**src/rtl/wm_pkg.sv**
```systemverilog
// ---------------------------------------------------------------------------
// wm_pkg : shared types and LFSR step helper for the watermark keystream path
// Revision: 1.0
// ---------------------------------------------------------------------------
`default_nettype none

package wm_pkg;

  typedef enum logic [0:0] {
    IDLE = 1'b0,
    RUN  = 1'b1
  } wm_state_e;

  localparam int MODE_RAW  = 0;
  localparam int MODE_TERN = 1;

  // One Galois step on a zero-extended state; callers truncate to their width.
  function automatic logic [31:0] lfsr_step(input logic [31:0] state, input logic [31:0] taps);
    return state[0] ? ((state >> 1) ^ taps) : (state >> 1);
  endfunction

endpackage

`default_nettype wire

```
**src/rtl/wm_sym_map.sv**
```systemverilog
// ---------------------------------------------------------------------------
// wm_sym_map : raw / ternary symbol mapping, shared with the extractor
// Revision: 1.0
// ---------------------------------------------------------------------------
`default_nettype none

module wm_sym_map
  import wm_pkg::*;
#(
  parameter int SYM_W = 2,
  parameter int MODE  = MODE_RAW
) (
  input  logic [SYM_W-1:0] raw_i,
  output logic [SYM_W-1:0] sym_o
);

  generate
    if (MODE == MODE_TERN && SYM_W == 2) begin : g_tern
      // Folds code 11 onto 01 so only 00/01/10 ever leave the block.
      logic w_par;
      assign w_par = raw_i[1] ^ raw_i[0];
      assign sym_o = {w_par, (w_par ? 1'b0 : raw_i[0])};
    end else begin : g_raw
      assign sym_o = raw_i;
    end
  endgenerate

endmodule

`default_nettype wire

```
**src/rtl/wm_keystream_gen.sv**
```systemverilog
// ---------------------------------------------------------------------------
// wm_keystream_gen : key-seeded Galois LFSR emitting framed watermark symbols
// Revision: 1.0
// ---------------------------------------------------------------------------
`default_nettype none

module wm_keystream_gen
  import wm_pkg::*;
#(
  parameter int               LFSR_W      = 8,
  parameter logic [LFSR_W-1:0] TAPS        = 8'hB8,
  parameter logic [LFSR_W-1:0] KEY_DEFAULT = 8'h6A,
  parameter int               SYM_W       = 2,
  parameter int               MODE        = MODE_RAW,
  parameter int               FRAME_LEN   = 1024
) (
  input  logic              clk,
  input  logic              rst_n,
  input  logic              key_load_i,
  input  logic [LFSR_W-1:0] key_in_i,
  input  logic              start_i,
  input  logic              stop_i,
  input  logic              cont_i,
  output logic              wm_valid_o,
  input  logic              wm_ready_i,
  output logic [SYM_W-1:0]  wm_data_o,
  output logic              wm_last_o,
  output logic [15:0]       frame_cnt_o,
  output logic              key_zero_o
);

  localparam int               CNT_W    = $clog2(FRAME_LEN);
  localparam logic [CNT_W-1:0] LAST_IDX = CNT_W'(FRAME_LEN - 1);

  wm_state_e         state_q, state_d;
  logic [LFSR_W-1:0] lfsr_q, lfsr_d;
  logic [LFSR_W-1:0] key_q, key_d;
  logic [CNT_W-1:0]  sym_cnt_q, sym_cnt_d;
  logic [15:0]       frame_cnt_q, frame_cnt_d;
  logic              key_zero_q, key_zero_d;

  logic [LFSR_W-1:0] w_next;
  logic              w_xfer;
  logic              w_last;

  assign w_last = (state_q == RUN) && (sym_cnt_q == LAST_IDX);
  assign w_xfer = (state_q == RUN) && wm_ready_i;

  // SYM_W unrolled steps so a whole symbol is consumed per transfer.
  always_comb begin
    w_next = lfsr_q;
    for (int i = 0; i < SYM_W; i++) begin
      w_next = LFSR_W'(lfsr_step(32'(w_next), 32'(TAPS)));
    end
  end

  always_ff @(posedge clk or negedge rst_n) begin
    if (!rst_n) begin
      state_q     <= IDLE;
      lfsr_q      <= KEY_DEFAULT;
      key_q       <= KEY_DEFAULT;
      sym_cnt_q   <= '0;
      frame_cnt_q <= '0;
      key_zero_q  <= 1'b0;
    end else begin
      state_q     <= state_d;
      lfsr_q      <= lfsr_d;
      key_q       <= key_d;
      sym_cnt_q   <= sym_cnt_d;
      frame_cnt_q <= frame_cnt_d;
      key_zero_q  <= key_zero_d;
    end
  end

  always_comb begin
    state_d     = state_q;
    lfsr_d      = lfsr_q;
    key_d       = key_q;
    sym_cnt_d   = sym_cnt_q;
    frame_cnt_d = frame_cnt_q;
    key_zero_d  = key_zero_q;

    // A zero key would lock the LFSR, so it is replaced by 1 and flagged.
    if (key_load_i) begin
      if (key_in_i == '0) begin
        key_d      = LFSR_W'(1);
        key_zero_d = 1'b1;
      end else begin
        key_d      = key_in_i;
        key_zero_d = 1'b0;
      end
    end

    case (state_q)
      IDLE: begin
        if (start_i && !stop_i) begin
          state_d   = RUN;
          lfsr_d    = key_q;
          sym_cnt_d = '0;
        end
      end
      RUN: begin
        if (w_xfer) begin
          if (w_last) begin
            frame_cnt_d = frame_cnt_q + 16'd1;
            sym_cnt_d   = '0;
            lfsr_d      = key_q;
            if (!cont_i) state_d = IDLE;
          end else begin
            lfsr_d    = w_next;
            sym_cnt_d = sym_cnt_q + CNT_W'(1);
          end
        end
        if (stop_i) begin
          state_d   = IDLE;
          sym_cnt_d = '0;
        end
      end
      default: state_d = IDLE;
    endcase
  end

  wm_sym_map #(
    .SYM_W (SYM_W),
    .MODE  (MODE)
  ) u_sym_map (
    .raw_i (lfsr_q[SYM_W-1:0]),
    .sym_o (wm_data_o)
  );

  assign wm_valid_o  = (state_q == RUN);
  assign wm_last_o   = w_last;
  assign frame_cnt_o = frame_cnt_q;
  assign key_zero_o  = key_zero_q;

endmodule

`default_nettype wire

```
**config.mk**
```make
export PLATFORM = asap7
export DESIGN_NAME = wm_keystream_gen
export DESIGN_NICKNAME = d
export VERILOG_FILES = /design/src/rtl/wm_pkg.sv /design/src/rtl/wm_sym_map.sv /design/src/rtl/wm_keystream_gen.sv
export SDC_FILE = /design/constraint.sdc
export NUM_CORES = 1
export LEC_CHECK = 0
export ABC_CLOCK_PERIOD_IN_PS = 1330
export BUFFER_PORTS_ARGS = -buffer_cell BUFx3_ASAP7_75t_R
export CORE_MARGIN = 0.5
export CORE_UTILIZATION = 45
export CORNER = WC
export CTS_CLUSTER_SIZE = 30
export DETAILED_ROUTE_END_ITERATION = 10
export GPL_TIMING_DRIVEN = 0
export HOLD_SLACK_MARGIN = 12.0
export PLACE_DENSITY = 0.78
export SLEW_MARGIN = 20
export SYNTH_ARGS = -nofsm -noshare
export SYNTH_HDL_FRONTEND = slang
export SYNTH_SLANG_ARGS = --single-unit
```
**constraint.sdc**
```tcl
# times in ps, capacitances in fF
create_clock -name clk -period 1330 [get_ports clk]
set_input_delay 266 -clock clk [delete_from_list [all_inputs] [get_ports clk]]
set_output_delay 266 -clock clk [all_outputs]
set_load 5 [all_outputs]
```
# Word-level counts from Yosys, hierarchy flattened
# Index checks and enable logic that the tools add are counted.
[classes]
add_sub_neg = 2
n_mul = 0
div = 0
order_cmp = 0
eq_ne = 4
n_shift = 0
muxes = 19
bitwise = 3
reduce_logical = 8
[ops]
columns = ["operator", "n"]
rows = [
  ["$mux 8", 6],
  ["$mux 10", 4],
  ["$pmux 10 s2", 1],
  ["$add 16x1->16 const B", 1],
  ["$pmux 8 s2", 1],
  ["$add 10x1->10 const B", 1],
  ["$eq 10x10->1 const B", 1],
  ["$logic_not 8->1", 1],
  ["$not 3->4", 2],
  ["$mux 1", 6],
  ["$reduce_and 2->1", 2],
  ["$logic_and 1x1->1", 3],
  ["$ne 3x2->1 const B", 1],
  ["$reduce_and 3->1", 1],
  ["$ne 2x1->1 const B", 1],
  ["$ne 2x2->1 const B", 1],
  ["$pmux 1 s2", 1],
  ["$logic_not 1->1", 1],
  ["$not 1->1", 1],
]
[totals]
ff_bits = 44
latch_bits = 0
ram_bits = 0
rom_bits = 0
in_bits = 15
out_inout_bits = 21
word_cells = 42
mem_count = 0

# Logic depth before layout (Yosys ltp)
# Gate-level depths: netlist of run 1.
[depth]
ltp_word = 7
mapped_depth = 7
depth_no_buf = 5

# Modules after synthesis
# Synthesis of run 1 repeated with hierarchy kept, for this count alone.
[hier_totals]
cells_unflattened = 209
hier_area_um2 = 32.892
[modules_own_cells]
columns = ["module", "n_inst", "cells_per_inst", "area_each_um2", "seq_area_each_um2"]
rows = [
  ["wm_keystream_gen", 1, 207, 32.747, 16.680],
  ["wm_sym_map", 1, 2, 0.146, 0.000],
]

# Least setup slack after synthesis of run 1
# No wires, ideal clock.
[synth_path]
path_kind = "register to output"
startpoint = "register sym_cnt_q[3]"
endpoint = "output port wm_last_o"
t_arrival_ps = 319.7
required_time_ps = 1064.0
slack_ps = 744.3
stages_incl_launch_ff = 5
path_buffers = 1
cell_sequence = "DFFASRHQNx1 > OR5x1 > OR3x1 > BUFx6f > NOR2x1"
[synth_between]
elab_chain_len = 2
[synth_lines]
columns = ["item", "line_no", "source"]
rows = [
  ["start: declaration", "wm_keystream_gen.sv:38", "logic [CNT_W-1:0] sym_cnt_q, sym_cnt_d;"],
  ["start signal: assignment", "wm_keystream_gen.sv:69", "sym_cnt_q <= sym_cnt_d;"],
  ["$eq 10x10->1", "wm_keystream_gen.sv:46", "assign w_last = (state_q == RUN) && (sym_cnt_q == LAST_IDX);"],
  ["$logic_and 1x1->1", "wm_keystream_gen.sv:46", ""],
  ["end: declaration", "wm_keystream_gen.sv:27", "output logic wm_last_o,"],
]
# Every way passes these cells.

# Worst setup path after layout of run 1
# Ends and elaborated chain as after synthesis.

==> metrics.log, run 1 <==
INFO  metric post_cts.repair.setup_buffers = 0
INFO  metric ys_top_cells_by_count = 44 x DFFASRHQNx1, 23 x INVx1, 17 x AO21x1, 17 x XNOR2x2, 14 x AND2x2
INFO  metric antenna_cells = 0
INFO  metric yosys_warnings = 1
INFO  metric pwr-share-comb = 27.3%
INFO  metric finClkSkew = ~10 ps
INFO  metric insertion_delay = around 83 ps
INFO  metric grt_total_ovfl = 0
INFO  metric swShare = 33.2%
INFO  metric hold_buffers = 0
INFO  metric power_leakage = ~0.38 µW
INFO  metric cp_top_family = simple AND/OR/NAND/NOR gates
INFO  metric postRouteAntennaNets = 0
INFO  metric clockBufferDepth = 2
INFO  metric area_growth = 22.2%
INFO  metric ys_async_sr_fraction = 100%
INFO  metric routability_congestion_estimate_from_global_placement = 0.539
INFO  metric required = 1064 ps
INFO  metric synth.largest_area_cell = DFFASRHQNx1
INFO  metric critical_path.slowest_cell = DFFASRHQNx1
INFO  metric worstMarginPinSlew = between 200 and 250 ps
INFO  metric grt_use_total = 7.59%
INFO  metric fin_total_pwr = roughly 63 µW
INFO  metric critical_path.cell_chain = OR5x1 -> OR3x1 -> BUFx6f -> NOR2x1 -> BUFx3
INFO  metric placementRows = 31
INFO  metric design.portCount = 36
INFO  metric synth_most_common_cell = DFFASRHQNx1
INFO  metric ctsResizeCount = 0
INFO  metric die_height = about 9.6 µm
INFO  metric hp-class = flip-flop to flip-flop
INFO  metric clkSinkCount = 44
INFO  metric power_spent_charging_and_discharging_nets = 20.9 µW
INFO  metric synth_area_per_cell = ~0.16 µm²
INFO  metric grt_max_degree = between 40 and 50
INFO  metric timing_hold_violations_final = 0
INFO  metric core = about 70 µm²
INFO  metric grt_setup_unrepaired = false
INFO  metric htree_num_levels = 2
INFO  metric ratio_of_cells_with_drive_above_1_in_the_final_layout = 35.0%
INFO  metric first_global_vias = about 2100
INFO  metric timing.fmax = ~1400 MHz
INFO  metric power_report.internal_total = between 40 and 50 µW
INFO  metric setup.worst_path.end_class = output pin
INFO  metric report.final.slew_viol_count = 0
INFO  metric path_class = flip-flop to output pin
INFO  metric remaining_drc_errors = 0
INFO  metric fp.dieArea = about 92 µm²
INFO  metric yosys-top-cells-area = DFFASRHQNx1 50%, XNOR2x2 8.2%, AO21x1 4.5%, OAI21x1 3.9%, AND2x2 3.7%
INFO  metric seq_power_share = 47.2%
INFO  metric share_clk_of_total_power = ~26%
INFO  metric wl = around 500 µm
INFO  metric cap_viol_max_count = 0
INFO  metric period_needed = just over 700 ps
INFO  metric synth-seq-area-share = 50.2%
INFO  metric synth_top_cell_area_share = 50.2%
INFO  metric cellPowerDensity = around 1600 nW/µm²
INFO  metric die_x = 9.59 µm
INFO  metric worst_path_largest_cell_delay = between 100 and 150 ps
INFO  metric worstPathArrival = 444 ps
INFO  metric startpoint_type = flip-flop
INFO  metric placement.io_buffers = 34
INFO  metric timing.max_slew.rel_slack = 30.1%
INFO  metric post_drt_via_cell_ratio = a little under 6
INFO  metric detailedRoute.firstIterationViolations = 45
INFO  metric synth.cell_area = around 33 µm²
INFO  metric worst_ir_drop_vdd = 491 µV
INFO  metric syn-instance-count = between 200 and 250
INFO  metric finalSetupViolCount = 0
INFO  metric firstDrtPassIters = 3
INFO  metric timing.setup.tns = 0 ps
INFO  metric routed-via-count = around 2100
INFO  metric clock_edge_transition_at_the_registers_on_the_reported_setup_and_hold_paths = roughly 64 ps
INFO  metric final_nets = around 310
INFO  metric route.detailed.wl_per_inst = ~1.4 µm
INFO  metric yosys_register_bits = 44
INFO  metric clock_tree_from_tritoncts = done
INFO  metric clock-root-buffer = BUFx2
INFO  metric status = finished, final reports clean
INFO  metric fin_crit_sh = between 50% and 60%
INFO  metric timing.critical_path.buf_inv = 2
INFO  metric hpwl = roughly 380 µm
INFO  metric synth_flop_cell = DFFASRHQNx1
INFO  metric crit_path_max_fanout = 8
INFO  metric initial_cell_density_of_the_core = approximately 47%
INFO  metric grt_first_pass_wirelength = about 900 µm
INFO  metric numCtsBuffers = 5
INFO  metric synth_cell_type_count = 28
==> power groups by stage <==
stage	clock [µW]	combinational, µW	sequential [µW]
3_5_place_dp	0	17.3	30.5
4_1_cts	16.2	17.3	29.8
3_3_place_gp	0	17.2	30.5
2_1_floorplan	0	13.6	30.1
5_1_grt	17.0	18.1	30.0
6_report	16.1	17.3	29.8
==> state kept, by name, indices dropped and copies added, names as in the netlist <==
name         count
lfsr_q           8
sym_cnt_q       10
key_q            8
wm_valid_o       1
frame_cnt_o     16
key_zero_o       1
==> placed cells by master (no fill, tap or decap), types with 3 or more instances in the layout <==
cell type / synthesis / final
AO21x1: 17 / 17
BUFx3: 1 / 35
OAI21x1: 11 / 11
OA211x2: 4 / 4
OR3x1: 13 / 13
BUFx2: 5 / 11
OAI22x1: 8 / 8
TIEHIx1: 1 / 44
AND2x2: 14 / 14
INVx1: 23 / 23
DFFASRHQNx1: 44 / 44
NOR2x1: 9 / 9
NAND2x1: 7 / 7
XNOR2x2: 17 / 17
OR5x1: 3 / 3
OR4x2: 5 / 5
AND3x1: 3 / 3
BUFx6f: 4 / 4
OR4x1: 6 / 6
OA21x2: 4 / 4
==> worst register-to-register path, stage delays in order (launching register included) <==
cell and delay (ps):
DFFASRHQNx1 129, OR4x1 82, OR5x1 90, OR4x2 86
OR3x1 56, XNOR2x1 20
==> cells by family after synthesis <==
kind of cell / share of synthesized area [%]
flip-flops: 50.2
other: 0.132
AND/OR/NAND/NOR: 18.6
AO/OA/AOI/OAI: 14.5
XOR/XNOR: 10.2
buffers and inverters: 6.32
==> metal layers <==
metal  global-route usage (%)  routed length (µm)
M2                       17.0                 193
M3                       15.6                 266
M4                       2.10                  29
M5                       2.43                  14
M6                          0                   0
M7                          0                   0
==> path summary, 6_finish.rpt <==
kind / from / endpoint / slack [ps] / depth (start not counted)
setup / recovery: sym_cnt_q[3]$_DFFE_PN0P_ / wm_last_o / 620 / 5
hold / removal: lfsr_q[3]$_DFFE_PN1P_ / lfsr_q[3]$_DFFE_PN1P_ / 81 / 1
min in group asynchronous: rst_n / frame_cnt_o[7]$_DFFE_PN0P_ / 200 / 1
max in group asynchronous: rst_n / key_q[6]$_DFFE_PN1P_ / 1011 / 1
hold reg to reg: lfsr_q[3]$_DFFE_PN1P_ / lfsr_q[3]$_DFFE_PN1P_ / 81 / 1
setup reg to reg: frame_cnt_o[1]$_DFFE_PN0P_ / frame_cnt_o[15]$_DFFE_PN0P_ / 837 / 5
==> final cells by class <==
cell class | count | area, µm²
buffer | 10 | 1.04
clock buffer | 7 | 0.642
clock inverter | 1 | 0.0729
fill | 382 | 30.8
inverter | 24 | 1.06
multi-input combinational | 130 | 14.4
sequential | 44 | 16.7
tap | 62 | 1.81
tie | 44 | 1.92
timing repair buffer | 34 | 2.97
==> through the flow <==
stage          setup WS [ps]  util (%)  cell area, µm²  hold WS, ps  instances
2_1_floorplan            744         -            35.1         79.4        252
3_3_place_gp             722      55.8            39.9         81.7        348
3_5_place_dp             720      55.8            39.9         82.7        348
4_1_cts                  619      56.8            40.6         80.3        356
5_1_grt                  604      56.8            40.6         83.8        356
6_report                 620      56.8            40.6         80.6        356
No activity file was read; power rests on OpenSTA's default activity.
==> run 2, diff against run 1 <==
--- a/config.mk
+++ b/config.mk
@@ -5,7 +5,8 @@
 export SDC_FILE = /design/constraint.sdc
 export NUM_CORES = 1
 export LEC_CHECK = 0
-export ABC_CLOCK_PERIOD_IN_PS = 1330
+export ABC_AREA = 1
+export ABC_CLOCK_PERIOD_IN_PS = 720
 export BUFFER_PORTS_ARGS = -buffer_cell BUFx3_ASAP7_75t_R
 export CORE_MARGIN = 0.5
 export CORE_UTILIZATION = 45
@@ -14,7 +15,7 @@
 export DETAILED_ROUTE_END_ITERATION = 10
 export GPL_TIMING_DRIVEN = 0
 export HOLD_SLACK_MARGIN = 12.0
-export PLACE_DENSITY = 0.78
+export PLACE_DENSITY = 0.77
 export SLEW_MARGIN = 20
 export SYNTH_ARGS = -nofsm -noshare
 export SYNTH_HDL_FRONTEND = slang
==> constraint.sdc (replaced) <==
# times in ps, capacitances in fF
create_clock -name clk -period 720 [get_ports clk]
set_input_delay 144 -clock clk [delete_from_list [all_inputs] [get_ports clk]]
set_output_delay 144 -clock clk [all_outputs]
set_load 5 [all_outputs]
==> run 2 against run 1 <==
Against the previous run: worst hold slack worse by 2.5 ps; synthesized cell count up 28%; clock power up 78%; sequential power up 78%; sequential cell count unchanged; final area up 13%; critical path depth unchanged; combinational power up 150%; sequential share of layout area down 4.6 points; critical path type unchanged.
==> metrics.log, run 2 <==
INFO  metric initial_cell_density_of_the_core = 47.0% (+0.52 points)
INFO  metric grt_use_total = 7.44% (-0.16 points)
INFO  metric yosys_warnings = 1 (unchanged)
INFO  metric numCtsBuffers = 5 (unchanged)
INFO  metric die_height = 10.2 µm (+6.5%)
INFO  metric layout_common_cells = 44 x DFFASRHQNx1, 44 x TIEHIx1, 39 x INVx1
INFO  metric finClkSkew = 9.22 ps (-0.977 ps)
INFO  metric fillers = 461 (+21%)
INFO  metric die_x = 10.2 µm (+6.5%)
INFO  metric multi_input_comb_area = 18.6 µm² (+30%)
INFO  metric routed-via-count = 2418 (+14%)
INFO  metric syn-instance-count = 268 (+28%)
INFO  metric timing.max_slew.rel_slack = 33.4% (+3.3 points)
INFO  metric placementRows = 33 (+6.5%)
INFO  metric clockBufferDepth = 2 (unchanged)
INFO  metric hp-class = input port to flip-flop
INFO  metric post_drt_via_cell_ratio = 5.77 (-2.9%)
INFO  metric period_needed = 546 ps
INFO  metric core = 81.3 µm² (+14%)
INFO  metric post_cts.repair.setup_buffers = 0 (unchanged)
INFO  metric cellPowerDensity = 2720 nW/µm² (+75%)
INFO  metric grt_max_degree = 45 (unchanged)
INFO  metric path_class = flip-flop to output pin
INFO  metric hold_buffers = 0 (unchanged)
INFO  metric firstDrtPassIters = 2 (-1)
INFO  metric fin_crit_sh = approximately three quarters
INFO  metric rrSetupSlack = 268 ps (-569 ps)
INFO  metric holdCritStartpoint = cont_i
INFO  metric synth.largest_area_cell = DFFASRHQNx1
INFO  metric yosys_register_bits = 44 (unchanged)
INFO  metric setup.worst_path.end_class = output pin
INFO  metric m4_wirelength = 46 µm (+59%)
INFO  metric hpwl = 441 µm (+16%)
INFO  metric synth_most_common_cell = DFFASRHQNx1
INFO  metric synth_top_cell_area_share = 43.6% (-6.6 points)
INFO  metric hold_path_end = wm_valid_o$_DFF_PN0_
INFO  metric remaining_drc_errors = 0 (unchanged)
INFO  metric required = 576 ps (-488 ps)
INFO  metric status = finished, final reports clean
INFO  metric design.portCount = 36 (unchanged)
INFO  metric startpoint_type = flip-flop
INFO  metric finalSetupViolCount = 0 (unchanged)
INFO  metric area_occupied_by_registers = 16.7 µm² (unchanged)
INFO  metric grt_first_pass_wirelength = 990 µm (+12%)
INFO  metric ys_top_cells_by_count = 44 x DFFASRHQNx1, 39 x INVx1, 35 x NOR2x1
INFO  metric placement.io_buffers = 34 (unchanged)
INFO  metric report.final.slew_viol_count = 0 (unchanged)
INFO  metric rr_worst_depth = 7 (+2)
INFO  metric grt_total_ovfl = 0 (unchanged)
INFO  metric rr_endpoint = sym_cnt_q[5]$_DFFE_PN0P_
INFO  metric timing_hold_violations_final = 0 (unchanged)
INFO  metric antenna_cells = 0 (unchanged)
INFO  metric first_global_vias = 2299 (+10%)
INFO  metric m3RoutedLength = 282 µm (+6.0%)
INFO  metric clock-root-buffer = BUFx2
INFO  metric timing.setup.tns = 0 ps (unchanged)
INFO  metric synth_flop_cell = DFFASRHQNx1
INFO  metric area_growth = 19.6%
INFO  metric grt_setup_unrepaired = false
INFO  metric clock_tree_from_tritoncts = done
INFO  metric ctsResizeCount = 0 (unchanged)
INFO  metric final_nets = 367 (+19%)
INFO  metric crit_path_max_fanout = 5 (-3)
INFO  metric yosys-top-cells-area = DFFASRHQNx1 44%, NOR2x1 8.0%, NAND2x1 5.9%, XOR2x2 5.5%, INVx1 4.5%
INFO  metric power_leakage = 0.463 µW (+22%)
INFO  metric ratio_of_cells_with_drive_above_1_in_the_final_layout = 28.9% (-6.1 points)
INFO  metric ys_async_sr_fraction = 100% (unchanged)
INFO  metric detail_route.wirelength.m2 = 238 µm (+23%)
INFO  metric insertion_delay = 81 ps (-2 ps)
INFO  metric worstPathArrival = 402 ps (-42 ps)
INFO  metric route.detailed.wl_per_inst = 1.39 µm (-1.5%)
INFO  metric routability_congestion_estimate_from_global_placement = 0.536 (-0.52%)
INFO  metric synth.cell_area = 38.2 µm² (+15%)
INFO  metric fp.dieArea = 104 µm² (+14%)
INFO  metric wl = 582 µm (+16%)
INFO  metric synth_area_per_cell = 0.143 µm² (-10%)
INFO  metric largest_reg_flops = 16 (unchanged)
INFO  metric regToRegStartpoint = wm_valid_o$_DFF_PN0_
INFO  metric worstMarginPinSlew = 213 ps (-10.6 ps)
INFO  metric detailedRoute.firstIterationViolations = 65 (+44%)
INFO  metric postRouteAntennaNets = 0 (unchanged)
INFO  metric worstHoldPathCells = 3 (+2)
INFO  metric synth_cell_type_count = 32 (+14%)
INFO  metric fin_total_pwr = 124 µW (+97%)
INFO  metric timing.fmax = 1830 MHz
INFO  metric clkSinkCount = 44 (unchanged)
INFO  metric clock_edge_transition_at_the_registers_on_the_reported_setup_and_hold_paths = 64 ps (about the same)
INFO  metric worst_ir_drop_vdd = 966 µV (+97%)
INFO  metric synth-seq-area-share = 43.6% (-6.6 points)
INFO  metric cap_viol_max_count = 0 (unchanged)
INFO  metric htree_num_levels = 2 (unchanged)
-- run 2: per-layer routing --
layer	track usage (%)	share of wire (%)	vias to the layer above
M4	2.09	7.9	21
M2	18.2	41	1324
M1	-	-	959
M5	1.83	2.4	0
M3	14.4	48	114
M7	0	0	-
M6	0	0	0
-- run 2: kinds of logic (layout without fill, tap and decap cells) --
logic type,count (synthesis),after routing,synth area share (%)
other cells,1,44,0.114
flops,44,44,43.6
simple gates,112,112,29.4
xor+xnor,15,15,6.29
buf+inv,50,92,7.51
compound gates,46,46,13.1
-- run 2: worst max path at each step --
stage / startpoint / endpoint / slack (ps)
after detailed placement: start_i / sym_cnt_q[5]$_DFFE_PN0P_ / 261
after global placement: start_i / sym_cnt_q[4]$_DFFE_PN0P_ / 262
after floorplan: sym_cnt_q[0]$_DFFE_PN0P_ / wm_last_o / 295
after global routing: sym_cnt_q[0]$_DFFE_PN0P_ / wm_last_o / 158
final: sym_cnt_q[0]$_DFFE_PN0P_ / wm_last_o / 174
after CTS: sym_cnt_q[0]$_DFFE_PN0P_ / wm_last_o / 173
-- run 2: per-stage QoR --
stage | std cells | util (%) | worst slack, ps | hold WS [ps] | cell area, µm²
finish | 419 | 56.2 | 174 | 78.1 | 45.7
global route | 419 | 56.2 | 158 | 70.8 | 45.7
CTS | 419 | 56.2 | 173 | 76.2 | 45.7
detailed placement | 411 | 55.4 | 261 | 83.9 | 45.0
global placement | 411 | 55.4 | 262 | 82.2 | 45.0
floorplan | 311 | - | 295 | 80.1 | 40.1
-- run 2: cell type report --
cell class / count / area share (%)
multi-input combinational: 173 / 40.8
sequential: 44 / 36.5
timing repair buffer: 34 / 6.51
inverter: 42 / 4.30
tap: 66 / 4.21
tie: 44 / 4.21
buffer: 8 / 1.98
clock buffer: 7 / 1.34
clock inverter: 1 / 0.191
-- run 2: worst max-delay path: stages, from the launching register on --
cell	delay [ps]
DFFASRHQNx1	128
NOR2x2	40
NAND2x1	27
NOR2x1	41
AND3x1	48
BUFx3	37
-- run 2: report_power, final --
part	switching, µW	internal, µW	total, µW
sequential	4.90	48.0	53.0
combinational	21.7	20.5	42.6
clock	17.8	10.9	28.6
==> run 3, diff against run 2 <==
--- a/config.mk
+++ b/config.mk
@@ -5,8 +5,8 @@
 export SDC_FILE = /design/constraint.sdc
 export NUM_CORES = 1
 export LEC_CHECK = 0
-export ABC_AREA = 1
-export ABC_CLOCK_PERIOD_IN_PS = 720
+export ABC_AREA = 0
+export ABC_CLOCK_PERIOD_IN_PS = 570
 export BUFFER_PORTS_ARGS = -buffer_cell BUFx3_ASAP7_75t_R
 export CORE_MARGIN = 0.5
 export CORE_UTILIZATION = 45
@@ -15,7 +15,7 @@
 export DETAILED_ROUTE_END_ITERATION = 10
 export GPL_TIMING_DRIVEN = 0
 export HOLD_SLACK_MARGIN = 12.0
-export PLACE_DENSITY = 0.77
+export PLACE_DENSITY = 0.78
 export SLEW_MARGIN = 20
 export SYNTH_ARGS = -nofsm -noshare
 export SYNTH_HDL_FRONTEND = slang
==> constraint.sdc (replaced) <==
# times in ps, capacitances in fF
create_clock -name clk -period 570 [get_ports clk]
set_input_delay 114 -clock clk [delete_from_list [all_inputs] [get_ports clk]]
set_output_delay 114 -clock clk [all_outputs]
set_load 5 [all_outputs]
==> run 3 against run 2 <==
Against the previous run: critical path depth is the same; final area is 11% lower; clock skew up 0.91 ps; die area fell by 12%; worst hold slack worse by 31 ps; critical endpoint unchanged; largest power group unchanged.
==> metrics.log, run 3 (synthesis results as in run 1) <==
INFO  metric area_growth = 22.9%
INFO  metric setup.worst_path.end_class = output pin
INFO  metric fin_total_pwr = 147 µW (+18%)
INFO  metric wl = 514 µm (-12%)
INFO  metric design.portCount = 36 (unchanged)
INFO  metric worstMarginPinSlew = 221 ps (+8.16 ps)
INFO  metric detailedRoute.firstIterationViolations = 55 (-15%)
INFO  metric period_needed = roughly 550 ps
INFO  metric routed-via-count = 2133 (-12%)
INFO  metric numCtsBuffers = 5 (unchanged)
INFO  metric worstPathArrival = 438 ps (+37 ps)
INFO  metric grt_total_ovfl = 0 (unchanged)
INFO  metric finClkSkew = 10.1 ps (+0.906 ps)
INFO  metric post_drt_via_cell_ratio = 5.94 (+3.0%)
INFO  metric final_util = 57.1% (+0.91 points)
INFO  metric initial_cell_density_of_the_core = 46.5% (-0.52 points)
INFO  metric insertion_delay = 84 ps (+2 ps)
INFO  metric core = 71.4 µm² (-12%)
INFO  metric busiest_layer = M2
INFO  metric clock_tree_from_tritoncts = done
INFO  metric grt_util_m4 = 2.10% (+0.018 points)
INFO  metric hp-class = input port to flip-flop
INFO  metric cellPowerDensity = 3600 nW/µm² (+32%)
INFO  metric grt_max_degree = 45 (unchanged)
INFO  metric m3_usage = 15.6% (+1.2 points)
INFO  metric htree_num_levels = 2 (unchanged)
INFO  metric layout_common_cells = 44 x DFFASRHQNx1, 44 x TIEHIx1, 35 x BUFx3
INFO  metric power_leakage = 0.383 µW (-17%)
INFO  metric status = finished, final reports clean
INFO  metric timing_hold_violations_final = 0 (unchanged)
INFO  metric finalInstanceArea = 40.8 µm² (-11%)
INFO  metric startpoint_type = flip-flop
INFO  metric clock-root-buffer = BUFx2
INFO  metric grt_util_m2 = 17.0% (-1.2 points)
INFO  metric clockBufferDepth = 2 (unchanged)
INFO  metric required = 456 ps (-120 ps)
INFO  metric cap_viol_max_count = 0 (unchanged)
INFO  metric routability_congestion_estimate_from_global_placement = 0.539 (+0.52%)
INFO  metric hold_buffers = 0 (unchanged)
INFO  metric fin_crit_sh = 96.9%
INFO  metric firstDrtPassIters = 3 (+1)
INFO  metric placementRows = 31 (-6.1%)
INFO  metric grt_use_total = 7.59% (+0.16 points)
INFO  metric timing.setup.tns = 0 ps (unchanged)
INFO  metric path_class = flip-flop to output pin
INFO  metric placement.io_buffers = 34 (unchanged)
INFO  metric postRouteAntennaNets = 0 (unchanged)
INFO  metric first_global_vias = 2090 (-9.1%)
INFO  metric grt_first_pass_wirelength = 885 µm (-11%)
INFO  metric crit_path_max_fanout = 8 (+3)
INFO  metric remaining_drc_errors = 0 (unchanged)
INFO  metric hpwl = 380 µm (-14%)
INFO  metric antenna_cells = 0 (unchanged)
INFO  metric clkSinkCount = 44 (unchanged)
INFO  metric detailed_place.area = 39.9 µm² (-11%)
INFO  metric report.final.slew_viol_count = 0 (unchanged)
INFO  metric die_x = 9.59 µm (-6.1%)
INFO  metric fin_worst_hold_slack = 47.4 ps (-30.7 ps)
INFO  metric ratio_of_cells_with_drive_above_1_in_the_final_layout = 35.7% (+6.8 points)
INFO  metric die_height = 9.59 µm (-6.1%)
INFO  metric largest_reg_flops = 16 (unchanged)
INFO  metric clock_edge_transition_at_the_registers_on_the_reported_setup_and_hold_paths = 64 ps (about the same)
INFO  metric finalSetupViolCount = 0 (unchanged)
INFO  metric timing.max_slew.rel_slack = 30.9% (-2.5 points)
INFO  metric route.detailed.wl_per_inst = 1.43 µm (+3.1%)
INFO  metric timing.fmax = 1810 MHz
INFO  metric worst_ir_drop_vdd = 1140 µV (+18%)
INFO  metric fp.dieArea = 92.0 µm² (-12%)
INFO  metric final_nets = 311 (-15%)
run 3: path summary, 6_finish.rpt:
path,startpoint,to,slack (ps),cells after the start
worst min-delay path,key_in_i[2],key_q[2]$_DFFE_PN0P_,47,2
max in group asynchronous,rst_n,key_q[6]$_DFFE_PN1P_,402,1
min in group asynchronous,rst_n,frame_cnt_o[6]$_DFFE_PN0P_,50,1
worst min register to register,lfsr_q[3]$_DFFE_PN1P_,lfsr_q[3]$_DFFE_PN1P_,80,1
worst max-delay path,sym_cnt_q[1]$_DFFE_PN0P_,wm_last_o,18,5
worst max register to register,frame_cnt_o[1]$_DFFE_PN0P_,frame_cnt_o[15]$_DFFE_PN0P_,77,5
run 3: cell type report:
type / instances / area (µm²)
Sequential cell: 44 / 16.7
Clock buffer: 7 / 0.642
Multi-Input combinational cell: 130 / 14.4
Inverter: 24 / 1.06
Clock inverter: 1 / 0.0729
Timing Repair Buffer: 37 / 3.19
Tap cell: 62 / 1.81
Fill cell: 386 / 30.6
Tie cell: 44 / 1.92
Buffer: 10 / 1.04
run 3: critical path, cell delays in order (launching register included):
cell	delay [ps]
DFFASRHQNx1	129
OR5x1	88
OR3x1	54
BUFx6f	34
NOR2x1	17
BUFx3	36
run 3: metrics by stage:
| stage | std cells | setup WS, ps |
|---|---|---|
| 2_1_floorplan | 252 | 105 |
| 3_3_place_gp | 348 | 86.8 |
| 3_5_place_dp | 348 | 86.2 |
| 4_1_cts | 356 | 11.1 |
| 5_1_grt | 359 | -0.265 |
| 6_report | 359 | 17.8 |
run 3: timing repair:
action | CTS | global route
setup endpoints to repair | 0 | 1
setup buffers | 0 | 3
gates resized for setup | 0 | 0
run 3: power breakdown:
part	switching (µW)	total [µW]	internal, µW
Combinational	19.3	40.3	20.7
Clock	22.7	37.4	14.8
Sequential	6.91	69.2	62.2
Total	48.9	147	97.6
run 3: per-layer routing:
metal	routed length (µm)	vias to the layer above
M1	-	826
M2	198	1196
M3	270	87
M4	31	24
M5	14	0
M6	0	0
M7	0	-
